===== src/rtl/hit_scan_enc.sv =====
// Sequential multi-hit priority encoder: reports every set bit of an accepted hit vector, lowest index first.
// Optional popcount output enabled by defining HIT_SCAN_COUNT_EN.
module hit_scan_enc #(
  parameter int SIZE = 3
) (
  input  logic                 clk,
  input  logic                 rst_n,
  input  logic                 in_valid,
  output logic                 in_ready,
  input  logic [2**SIZE-1:0]   in_hits,
  output logic                 out_valid,
  input  logic                 out_ready,
  output logic [SIZE-1:0]      out_idx,
  output logic                 out_last,
  output logic                 busy
`ifdef HIT_SCAN_COUNT_EN
  ,
  output logic [SIZE:0]        out_count
`endif
);

  localparam int N = 2**SIZE;

  typedef enum logic {IDLE, SCAN} state_t;

  state_t          state_reg, state_next;
  logic [N-1:0]    pending_reg, pending_next;
  logic [N-1:0]    pending_less;
  logic [N-1:0]    pending_cleared;
  logic [N-1:0]    lowest_onehot;
  logic            beat;
  logic            accept;
  logic            load_hits;

  // pending-1 flips the lowest set bit and everything below it, which yields
  // both the isolated lowest bit and the vector with that bit removed.
  assign pending_less    = pending_reg - N'(1);
  assign pending_cleared = pending_reg & pending_less;
  assign lowest_onehot   = pending_reg & ~pending_less;

  assign out_valid = (state_reg == SCAN);
  assign busy      = (state_reg == SCAN);
  assign out_last  = (pending_reg != '0) && (pending_cleared == '0);

  assign beat      = out_valid && out_ready;
  assign in_ready  = (state_reg == IDLE) || (beat && out_last);
  assign accept    = in_valid && in_ready;
  assign load_hits = accept && (in_hits != '0);

  // One-hot to binary: index bit gi is the OR of all one-hot positions whose index has bit gi set.
  genvar gi, gj;
  generate
    for (gi = 0; gi < SIZE; gi++) begin : g_enc_bit
      logic [N-1:0] bit_mask;
      for (gj = 0; gj < N; gj++) begin : g_mask
        assign bit_mask[gj] = 1'(gj >> gi);
      end
      assign out_idx[gi] = |(lowest_onehot & bit_mask);
    end
  endgenerate

  always_comb begin
    state_next   = state_reg;
    pending_next = pending_reg;
    case (state_reg)
      IDLE: begin
        if (load_hits) begin
          pending_next = in_hits;
          state_next   = SCAN;
        end
      end
      SCAN: begin
        if (beat) begin
          if (!out_last) begin
            pending_next = pending_cleared;
          end else if (load_hits) begin
            pending_next = in_hits;
          end else begin
            pending_next = '0;
            state_next   = IDLE;
          end
        end
      end
      default: begin
        pending_next = '0;
        state_next   = IDLE;
      end
    endcase
  end

  always_ff @(posedge clk or negedge rst_n) begin
    if (!rst_n) begin
      state_reg   <= IDLE;
      pending_reg <= '0;
    end else begin
      state_reg   <= state_next;
      pending_reg <= pending_next;
    end
  end

`ifdef HIT_SCAN_COUNT_EN
  logic [SIZE:0] count_reg;
  logic [SIZE:0] count_next;

  always_comb begin
    count_next = '0;
    for (int i = 0; i < N; i++) begin
      count_next = count_next + (SIZE+1)'(in_hits[i]);
    end
  end

  // Latched only when a vector actually starts a scan, so it stays valid for every beat.
  always_ff @(posedge clk or negedge rst_n) begin
    if (!rst_n) begin
      count_reg <= '0;
    end else if (load_hits) begin
      count_reg <= count_next;
    end
  end

  assign out_count = count_reg;
`endif

endmodule

===== config.mk =====
export PLATFORM = asap7
export DESIGN_NAME = hit_scan_enc
export DESIGN_NICKNAME = d
export VERILOG_FILES = /design/src/rtl/hit_scan_enc.sv
export SDC_FILE = /design/constraint.sdc
export NUM_CORES = 1
export LEC_CHECK = 0
export ABC_AREA = 1
export ABC_CLOCK_PERIOD_IN_PS = 306
export BUFFER_PORTS_ARGS = -buffer_cell BUFx4_ASAP7_75t_R
export CAP_MARGIN = 20
export CORE_UTILIZATION = 54
export CORNER = BC
export DETAILED_ROUTE_END_ITERATION = 8
export PLACE_DENSITY = 0.8
export SYNTH_ARGS = -nofsm -noshare
export SYNTH_HDL_FRONTEND = slang
export SYNTH_SLANG_ARGS = --single-unit
export TNS_END_PERCENT = 5

===== constraint.sdc =====
# times in ps, capacitances in fF
create_clock -name clk -period 306 [get_ports clk]
set_input_delay 76.5 -clock clk [delete_from_list [all_inputs] [get_ports clk]]
set_output_delay 76.5 -clock clk [all_outputs]
set_load 2 [all_outputs]

Yosys cells after proc, flatten, opt, wreduce, memory -nomap -nowiden
Cells that the tools add are included.
- bits in registers: 9
- word-level logic and storage cells: 31
- add/subtract/negate cells: 1
- eq/ne operators: 2
- mux-type cells: 9
- bitwise operators: 4
- reductions and logical operators: 13
- operators by type and width (kind ; number):
    $mux 8 ; 4
    $and 8x8->8 ; 2
    $pmux 8 s2 ; 1
    $reduce_bool 8->1 ; 2
    $reduce_or 4->1 ; 3
    $logic_not 8->1 ; 1
    $not 8->8 ; 1
    $sub 8x1->8 const B ; 1
    $logic_and 1x1->1 ; 5
    $mux 1 ; 3
    $ne 2x1->1 const B ; 1
    $ne 2x2->1 const B ; 1
    $pmux 1 s2 ; 1
    $reduce_and 2->1 ; 1
    $logic_or 1x1->1 ; 1
    $not 1->1 ; 1

Logic depth before layout (Yosys ltp)
Gate-level depths: netlist of run 1.
- depth in word-level cells: 12
- depth in mapped cells: 8
- mapped depth without buffers: 8

Worst setup path after synthesis of run 1
OpenSTA, ideal clock, no wires.
- path kind: register -> output
- start point: register pending_reg[1]
- end point: output in_ready
- data arrival time: 194.3 ps
- path slack: 35.2 ps
- cell stages (with the launch flop): 7
- path buffers: 0
- cells stage by stage: DFFASRHQNx1 -> NAND2x2 -> NOR2x2 -> NAND3x2 -> XOR2x2 -> OAI21x1 -> AND2x4
- cells in the longest elaborated chain, start to end: 6
- elaborated cells between the ends (all ways): 7
- those cells by class: 1 x add/sub; 1 x bitwise; 5 x reduce/logical
- ends and longest elaborated chain (item ; line ; RTL):
    start, declared ; 27 ; logic [N-1:0] pending_reg, pending_next;
    start signal, assigned ; 97 ; pending_reg <= pending_next;
    $sub 8x1->8 ; 37 ; assign pending_less = pending_reg - N'(1);
    $and 8x8->8 ; 38 ; assign pending_cleared = pending_reg & pending_less;
    $logic_not 8->1 ; 43 ; assign out_last = (pending_reg != '0) && (pending_cleared == '0);
    $logic_and 1x1->1 * ; 43 ;
    $logic_and 1x1->1 * ; 46 ; assign in_ready = (state_reg == IDLE) || (beat && out_last);
    $logic_or 1x1->1 * ; 46 ;
    end, declared ; 9 ; output logic in_ready,
Mark *: on every way between the ends. The rest lies on a longest branch, timed or not.

Worst setup path after layout of run 1
- start point: register pending_reg[2]
- end point: output in_ready
The elaborated chain is that of the path after synthesis.

==> impl_metrics.json, run 1 <==
{
  "core_um2": 21.32,
  "viasPerCell": 5.503,
  "synth_compound_area_frac": 0.2534,
  "cts.sinks": 9,
  "synth.top_cell.area_share": 0.2892,
  "endpoint_kind": "primary output",
  "async_flop_share": 1.000,
  "wire_per_inst_um": 1.352,
  "synth-seq-area-share": 0.2892,
  "dieArea_um2": 44.53,
  "leakage_nw": 8.956,
  "clock_path_buffers": 2,
  "worst_ep_required_time_ps": 230,
  "dpl_cell_area_um2": 14.92,
  "synth_fa_ha_area_frac": 0,
  "ir_drop_v": 0.005240,
  "place.gp.congestion": 0.5094,
  "wirelength_um": 215,
  "yosys_register_bits": 9,
  "worstMarginPinSlew_ps": 93.75,
  "synth_comb_area_leader": "simple AND/OR/NAND/NOR gates",
  "area_delta_synth_final_pct": 32.64,
  "cts-root-buf": "BUFx2",
  "syn_area_um2": 11.80,
  "syn_area_per_cell_um2": 0.1296,
  "hold_class": "in -> async",
  "synthSimpleGateAreaFrac": 0.3881,
  "setup_viol": 0,
  "max_freq_mhz": 3405,
  "netlist_instances": 91,
  "largest_reg_flops": 8,
  "synth_warnings": 1,
  "hold_violations": 0,
  "dp.final_hpwl_um": 186.9,
  "crit_slowest_cell": "DFFASRHQNx1",
  "crit_chain": "NAND2x1 -> NOR2x2 -> NAND3x2 -> XOR2x2 -> OAI21x1 -> AND2x4 -> BUFx4",
  "num_vias": 875,
  "cts.htree.levels": 1,
  "die_w_um": 6.673,
  "drc": 0,
  "p_per_area_nw_per_um2": 15850,
  "period_share": 0.9598,
  "grt_pass1_vias": 844,
  "outcome": "finished clean",
  "tns_ps": 0,
  "diodes": 0,
  "fin_skew_ps": 1.758,
  "track_usage": 0.06737,
  "grt-ovfl-total": 0,
  "numCtsBuffers": 3,
  "period_needed_ps": 293.7,
  "ios": 19,
  "ys_types": 21,
  "synth_flop_cell": "DFFASRHQNx1",
  "max_stage_delay_ps": 51,
  "synth_top_cell_by_area": "DFFASRHQNx1",
  "cts_tree": "built",
  "synth_area_leaders": "DFFASRHQNx1 29%, AOI21x1 14%, NAND2x1 8.2%",
  "port_buffers": 18,
  "maxCapViolCount": 0,
  "clk_latency_ps": 28,
  "clk_pin_slew_worst_paths_ps": 14,
  "grt_pass1_wl_um": 368,
  "die_h_um": 6.673,
  "drv_slew": 0,
  "ant_nets": 0,
  "final_area_um2": 15.64,
  "maxSlewHeadroom": 0.7070,
  "netlist_top_cells_count": "14 x AOI21x1, 11 x NAND2x1, 9 x AND2x2, 9 x DFFASRHQNx1, 9 x INVx1",
  "firstDrtPassIters": 2,
  "rows": 17,
  "rsz0062_at_grt": "no",
  "worstPathMaxFanout": 4,
  "grt_start_max_net_pins": 15,
  "ctsHoldBuffers": 0,
  "critPathKind": "reg -> out",
  "start_kind": "register",
  "crit_arrival_ps": 217,
  "finalNetCount": 138,
  "drt-initial-drc-count": 5,
  "layout-drive-gt1-share": 0.3600,
  "start_util": 0.5533,
  "yosys.cell_count.top_type": "AOI21x1",
  "synth-xor-area-share": 0.01360
}
## layer usage
metal  wire [µm]  vias up  share of wire  track usage
M7             0        -              0            0
M6             0        0              0            0
M5            10        0          0.047      0.02985
M4            19       15          0.088      0.02624
M3           112       48           0.52       0.1353
M2            72      455           0.33       0.1393
M1             -      357              -            -
## area by class of cell
cell class	count	area [µm²]
clock buffer	4	0.2916
fill	121	5.672
inverter	10	0.4666
multi-input combinational	69	7.727
sequential	9	3.412
tap	34	0.9914
tie	9	0.3937
timing repair buffer	24	2.362
## worst max-delay path: cells and delay by family, from the launching register on
family | cells | cell delay (ps)
buf+inv | 1 | 19
simple gates | 4 | 77
compound gates | 1 | 10
flops | 1 | 51
xor+xnor | 1 | 30
## cells by family (layout without fill, tap and decap cells)
group | after synthesis | after routing
compound gates | 26 | 26
xor+xnor | 1 | 1
buf+inv | 12 | 38
flops | 9 | 9
other cells | 1 | 9
simple gates | 42 | 42
## through the flow
step                instances  total power, mW  setup slack (ps)  utilization  hold slack, ps
floorplan                  99           0.1797             35.15            -           49.73
global placement          150           0.2097             38.84       0.6997           52.78
detailed placement        150           0.2109             37.58       0.6997           52.60
CTS                       154           0.2435             4.601       0.7134           45.85
global route              159           0.2579             2.183       0.7339           44.55
finish                    159           0.2480             12.31       0.7339           45.49
## power by group
part           switching [mW]  total (mW)  internal (mW)
Combinational          0.0773       0.140         0.0630
Clock                  0.0160      0.0333         0.0173
Sequential             0.0180      0.0744         0.0564
## cell usage in the layout, fill, tap and decap left out, drive strengths merged
| cell | synthesis | routed |
|---|---|---|
| BUF | 2 | 28 |
| AOI21 | 14 | 14 |
| NAND2 | 13 | 13 |
| INV | 10 | 10 |
| AND2 | 10 | 10 |
| DFFASRHQN | 9 | 9 |
| TIEHI | 1 | 9 |
| NOR2 | 9 | 9 |
| OAI21 | 8 | 8 |
| NAND3 | 7 | 7 |
| AO21 | 2 | 2 |
| OR4 | 2 | 2 |
| XOR2 | 1 | 1 |
| AO221 | 1 | 1 |
| OA21 | 1 | 1 |
| AND3 | 1 | 1 |
## final timing paths
| kind | from | end | slack [ps] | cells past startpoint |
|---|---|---|---|---|
| min reg2reg | pending_reg[5]$_DFFE_PN0P_ | pending_reg[5]$_DFFE_PN0P_ | 53 | 2 |
| max reg2reg | pending_reg[2]$_DFFE_PN0P_ | pending_reg[7]$_DFFE_PN0P_ | 93 | 8 |
| max in group asynchronous | rst_n | pending_reg[1]$_DFFE_PN0P_ | 248 | 1 |
| max | pending_reg[2]$_DFFE_PN0P_ | in_ready | 12 | 7 |
| min | rst_n | pending_reg[6]$_DFFE_PN0P_ | 45 | 1 |
| min in group clk | pending_reg[5]$_DFFE_PN0P_ | pending_reg[5]$_DFFE_PN0P_ | 53 | 2 |
## what timing repair did
action,CTS,global route
setup endpoints to repair,0,1
setup buffers,0,5
gates resized for setup,0,0
Power figures use the tool's default switching activity.
==> run 2, diff against run 1 <==
ABC_CLOCK_PERIOD_IN_PS = 298   (was 306)
CORE_ASPECT_RATIO = 1.1   (was default)
clock period = 298 ps   (was 306 ps; I/O delays follow)
==> run 2 against run 1 <==
- via count up 0.46%
- combinational power up 6%
- register-to-register slack worse by 9 ps
- core utilization up 4.0 points
- clock skew down 0.17 ps
- flip-flop and latch count unchanged
- critical endpoint unchanged
- highest routed layer unchanged
==> impl_metrics.json, run 2 (synthesis results as in run 1) <==
{
  "internal_power_mw": 0.1423,
  "drt-initial-drc-count": 17,
  "diodes": 0,
  "cts.sinks": 9,
  "grt_pass1_wl_um": 350,
  "crit_arrival_ps": 217,
  "layout_setup_ws_ps": 6.196,
  "largest_reg_flops": 8,
  "ctsResizeCount": 0,
  "drc": 0,
  "tns_ps": 0,
  "cts.htree.levels": 1,
  "worstMarginPinSlew_ps": 66.25,
  "start_kind": "register",
  "critPathKind": "reg -> out",
  "final_area_um2": 15.73,
  "drv_slew": 0,
  "worstPathMaxFanout": 5,
  "wl_m4_um": 16,
  "dpl_cell_area_um2": 15.00,
  "die_h_um": 6.902,
  "maxSlewHeadroom": 0.7930,
  "area_delta_synth_final_pct": 33.38,
  "clk_latency_ps": 29,
  "firstDrtPassIters": 2,
  "leakage_nw": 8.950,
  "dieArea_um2": 44.56,
  "period_needed_ps": 291.8,
  "layout_commonest_cell": "BUFx4",
  "comb_power_share": 0.575,
  "route.m3.wl_um": 109,
  "layout-drive-gt1-share": 0.3651,
  "place.gp.congestion": 0.5162,
  "dp.final_hpwl_um": 183,
  "hold_violations": 0,
  "final_cell_count_no_fill": 160,
  "die_w_um": 6.456,
  "num_vias": 879,
  "wire_per_inst_um": 1.369,
  "hold_class": "in -> async",
  "setup_viol": 0,
  "grt_pass1_vias": 860,
  "p_per_area_nw_per_um2": 16340,
  "rows": 17,
  "pre_cts_slack_ps": 30.43,
  "maxCapViolCount": 0,
  "ios": 19,
  "finalNetCount": 139,
  "ir_drop_v": 0.004736,
  "p_switching_mw": 0.1148,
  "ctsHoldBuffers": 0,
  "p_seq_frac": 0.292,
  "whs_ps": 43.81,
  "endpoint_kind": "primary output",
  "fin_skew_ps": 1.586,
  "max_freq_mhz": 3427,
  "clock_path_buffers": 2,
  "track_usage": 0.06089,
  "mostFrequentLayoutCells": "18 x BUFx4, 14 x AOI21x1, 11 x NAND2x1",
  "outcome": "finished clean",
  "numCtsBuffers": 3,
  "switching_share": 0.4465,
  "port_buffers": 18,
  "clk_pin_slew_worst_paths_ps": 14,
  "core_um2": 20.32,
  "period_share": 0.9792,
  "start_util": 0.5803,
  "m2_length_um": 80,
  "clkPwrFrac": 0.133,
  "wirelength_um": 219,
  "ant_nets": 0,
  "grt-ovfl-total": 0,
  "dp_cells": 151,
  "grt_start_max_net_pins": 11,
  "viasPerCell": 5.494,
  "final_util": 0.7740,
  "worst_ep_required_time_ps": 224,
  "p_total_mw": 0.2571,
  "cts-root-buf": "BUFx2",
  "cts_tree": "built"
}
==> run 2: changes by cell type in the layout (fill, tap and decap cells not counted) <==
cell,previous run,this run
BUFx3,6,7
==> run 2: repair_timing <==
| action | in CTS | in global routing |
|---|---|---|
| endpoints found under the hold margin | 0 | 0 |
| setup endpoints to repair | 1 | 1 |
| pin swaps | 0 | 1 |
| setup buffers | 2 | 3 |
==> run 2: final timing paths <==
check,start,endpoint,slack [ps],cells past startpoint
setup / recovery,pending_reg[1]$_DFFE_PN0P_,in_ready,6,7
hold / removal,rst_n,busy$_DFF_PN0_,44,1
setup reg to reg,pending_reg[1]$_DFFE_PN0P_,pending_reg[0]$_DFFE_PN0P_,84,8
hold reg to reg,pending_reg[5]$_DFFE_PN0P_,pending_reg[5]$_DFFE_PN0P_,55,2
max in group asynchronous,rst_n,pending_reg[1]$_DFFE_PN0P_,243,1
min in group clk,pending_reg[5]$_DFFE_PN0P_,pending_reg[5]$_DFFE_PN0P_,55,2
==> run 2: routing by layer <==
layer / track usage / part of all wire
M7: 0 / 0
M6: 0 / 0
M5: 0.03067 / 0.059
M4: 0.01794 / 0.073
M3: 0.1195 / 0.50
M2: 0.1301 / 0.37
==> run 2: area by class of cell <==
cell class	count	area (µm²)
Multi-Input combinational cell	69	7.727
Fill cell	100	4.593
Sequential cell	9	3.412
Timing Repair Buffer	25	2.449
Tap cell	34	0.9914
Inverter	10	0.4666
Tie cell	9	0.3937
Clock buffer	4	0.2916
==> run 2: power by group through the flow <==
stage | Sequential (mW) | Clock, mW | Combinational, mW
detailed placement | 0.0794 | 0 | 0.137
CTS | 0.0761 | 0.0344 | 0.143
global route | 0.0763 | 0.0361 | 0.154
floorplan | 0.0767 | 0 | 0.108
global placement | 0.0793 | 0 | 0.137
finish | 0.0752 | 0.0342 | 0.148
==> run 2: worst max-delay path, stage by stage (launching register included) <==
cell         delay [ps]
DFFASRHQNx1          51
NAND2x2              23
NOR2x2               20
NAND3x2              15
XOR2x2               30
OAI21x1              10
AND2x4               19
BUFx4                19
==> run 3, diff against run 2 <==
ABC_AREA = default   (was 1)
CORE_MARGIN = 1   (was default)
==> run 3 against run 2 <==
- critical path depth is 2 lower
- maximum frequency is 1.1% higher
- non-clock buffer count is 3 lower
- clock skew is 0.22 ps lower
- critical endpoint unchanged
- highest routed layer unchanged
==> impl_metrics.json, run 3 <==
{
  "outcome": "finished clean",
  "dieArea_um2": 42.69,
  "mostFrequentLayoutCells": "18 x BUFx4, 9 x INVx1, 9 x DFFASRHQNx1, 9 x TIEHIx1, 8 x AO21x1",
  "layout_commonest_cell": "BUFx4",
  "leakage_nw": 7.707,
  "synth-seq-area-share": 0.3075,
  "synth.top_cell.area_share": 0.3075,
  "cts.htree.levels": 1,
  "drc": 0,
  "drt-initial-drc-count": 15,
  "setup_viol": 0,
  "p_per_area_nw_per_um2": 24690,
  "worstMarginPinSlew_ps": 60.75,
  "critPathKind": "reg -> out",
  "ant_nets": 0,
  "die_h_um": 6.753,
  "wirelength_um": 223,
  "tns_ps": 0,
  "diodes": 0,
  "ctsResizeCount": 0,
  "grt_pass1_wl_um": 373,
  "rsz0062_at_grt": "no",
  "endpoint_kind": "primary output",
  "ios": 19,
  "yosys_register_bits": 9,
  "m2_length_um": 73,
  "rows": 17,
  "largest_reg_flops": 8,
  "numCtsBuffers": 3,
  "place.gp.congestion": 0.5029,
  "finalNetCount": 128,
  "grt-ovfl-total": 0,
  "ir_drop_v": 0.005867,
  "nFillCells": 102,
  "grt_pass1_vias": 865,
  "viasPerCell": 6.255,
  "maxSlewHeadroom": 0.8102,
  "wire_per_inst_um": 1.497,
  "synth_flop_cell": "DFFASRHQNx1",
  "worstPathMaxFanout": 8,
  "cts.sinks": 9,
  "crit_arrival_ps": 214,
  "maxCapViolCount": 0,
  "die_w_um": 6.321,
  "period_needed_ps": 288.6,
  "clk_latency_ps": 28,
  "port_buffers": 18,
  "num_vias": 932,
  "synth_area_leaders": "DFFASRHQNx1 31%, AO32x1 7.4%, AO21x1 6.3%",
  "clock_path_buffers": 2,
  "start_kind": "register",
  "clk_pin_slew_worst_paths_ps": 13,
  "route.m3.wl_um": 113,
  "netlist_top_cells_count": "9 x DFFASRHQNx1, 9 x INVx1, 8 x AO21x1, 7 x AO32x1, 6 x OA21x2",
  "syn_area_um2": 11.10,
  "hold_violations": 0,
  "cts-root-buf": "BUFx2",
  "area_delta_synth_final_pct": 27.07,
  "netlist_instances": 88,
  "synth_warnings": 1,
  "synth_top_cell_by_area": "DFFASRHQNx1",
  "hold_class": "in -> async",
  "syn_area_per_cell_um2": 0.1261,
  "fin_skew_ps": 1.366,
  "core_um2": 19.58,
  "start_util": 0.5666,
  "worst_ep_required_time_ps": 224,
  "async_flop_share": 1.000,
  "period_share": 0.9683,
  "p_total_mw": 0.3481,
  "drv_slew": 0,
  "firstDrtPassIters": 4,
  "max_freq_mhz": 3465,
  "dp.final_hpwl_um": 178.4,
  "ys_types": 27,
  "cts_tree": "built",
  "wl_m4_um": 28,
  "grt_start_max_net_pins": 12,
  "layout-drive-gt1-share": 0.3826,
  "track_usage": 0.07063
}
-- run 3: changes by cell type after synthesis, sizes merged, moves of 4 or more --
cell   before  now
AND2       10    5
AND3        1    5
AO21        2    9
AO32        0    7
AOI21      14    2
BUF         2    7
NAND2      13    5
NAND3       7    0
NOR2        9    0
OA21        1    6
OR3         0    4
-- run 3: kinds of logic (layout without fill, tap and decap cells) --
group           Yosys count  count (layout)  synth area share
fa+ha+maj                 1               1           0.01183
flops                     9               9            0.3075
other cells               1               9          0.003942
simple gates             24              24            0.2011
xor+xnor                  1               1           0.01445
buf+inv                  17              36            0.1143
compound gates           35              35            0.3469
-- run 3: path summary, 6_finish.rpt --
path	from	endpoint	slack, ps	depth (start not counted)
worst max-delay path	pending_reg[1]$_DFFE_PN0P_	in_ready	9	5
worst min-delay path	rst_n	pending_reg[7]$_DFFE_PN0P_	43	1
worst max register to register	busy$_DFF_PN0_	pending_reg[0]$_DFFE_PN0P_	99	5
worst min register to register	pending_reg[7]$_DFFE_PN0P_	pending_reg[7]$_DFFE_PN0P_	58	2
max in group asynchronous	rst_n	pending_reg[5]$_DFFE_PN0P_	242	1
min in group clk	pending_reg[7]$_DFFE_PN0P_	pending_reg[7]$_DFFE_PN0P_	58	2
-- run 3: power breakdown --
part | leakage, nW | internal (mW) | switching [mW]
Clock | 0.174 | 0.0178 | 0.0162
Sequential | 1.05 | 0.0707 | 0.0329
Combinational | 6.48 | 0.121 | 0.0901
-- run 3: layout make-up --
cell class,count,area [µm²],share of cell area
inverter,10,0.4520,0.03206
multi-input combinational,61,6.371,0.4519
clock buffer,4,0.2916,0.02068
tie,9,0.3937,0.02792
tap,34,0.9914,0.07032
sequential,9,3.412,0.2420
timing repair buffer,22,2.187,0.1551
-- run 3: metal layers --
metal,global-route usage,up-vias,part of all wire
M7,0,-,0
M6,0,0,0
M5,0.02540,0,0.031
M4,0.03369,10,0.13
M3,0.1490,75,0.51
M2,0.1369,481,0.33
M1,-,366,-
-- run 3: metrics by stage --
| stage | hold slack, ps | util | setup WS (ps) | instance area, µm² | instances |
|---|---|---|---|---|---|
| after floorplan | 54.55 | - | 60.34 | 11.45 | 96 |
| after global placement | 57.68 | 0.6873 | 36.30 | 13.46 | 141 |
| after detailed placement | 57.69 | 0.6873 | 33.12 | 13.46 | 141 |
| after CTS | 43.49 | 0.7022 | 0.1548 | 13.75 | 145 |
| after global routing | 42.56 | 0.7200 | 3.250 | 14.10 | 149 |
| final | 43.31 | 0.7200 | 9.440 | 14.10 | 149 |
-- run 3: repair_timing --
item | in CTS | in global routing
setup endpoints to repair | 0 | 1
hold endpoints to repair | 0 | 0
hold buffers | 0 | 0
setup buffers | 0 | 4
-- run 3: critical path: stages (launching register included) --
cell and delay (ps):
DFFASRHQNx1 59, MAJx2 29, AO221x1 19, OA211x2 34, AO21x2 22, BUFx4 20
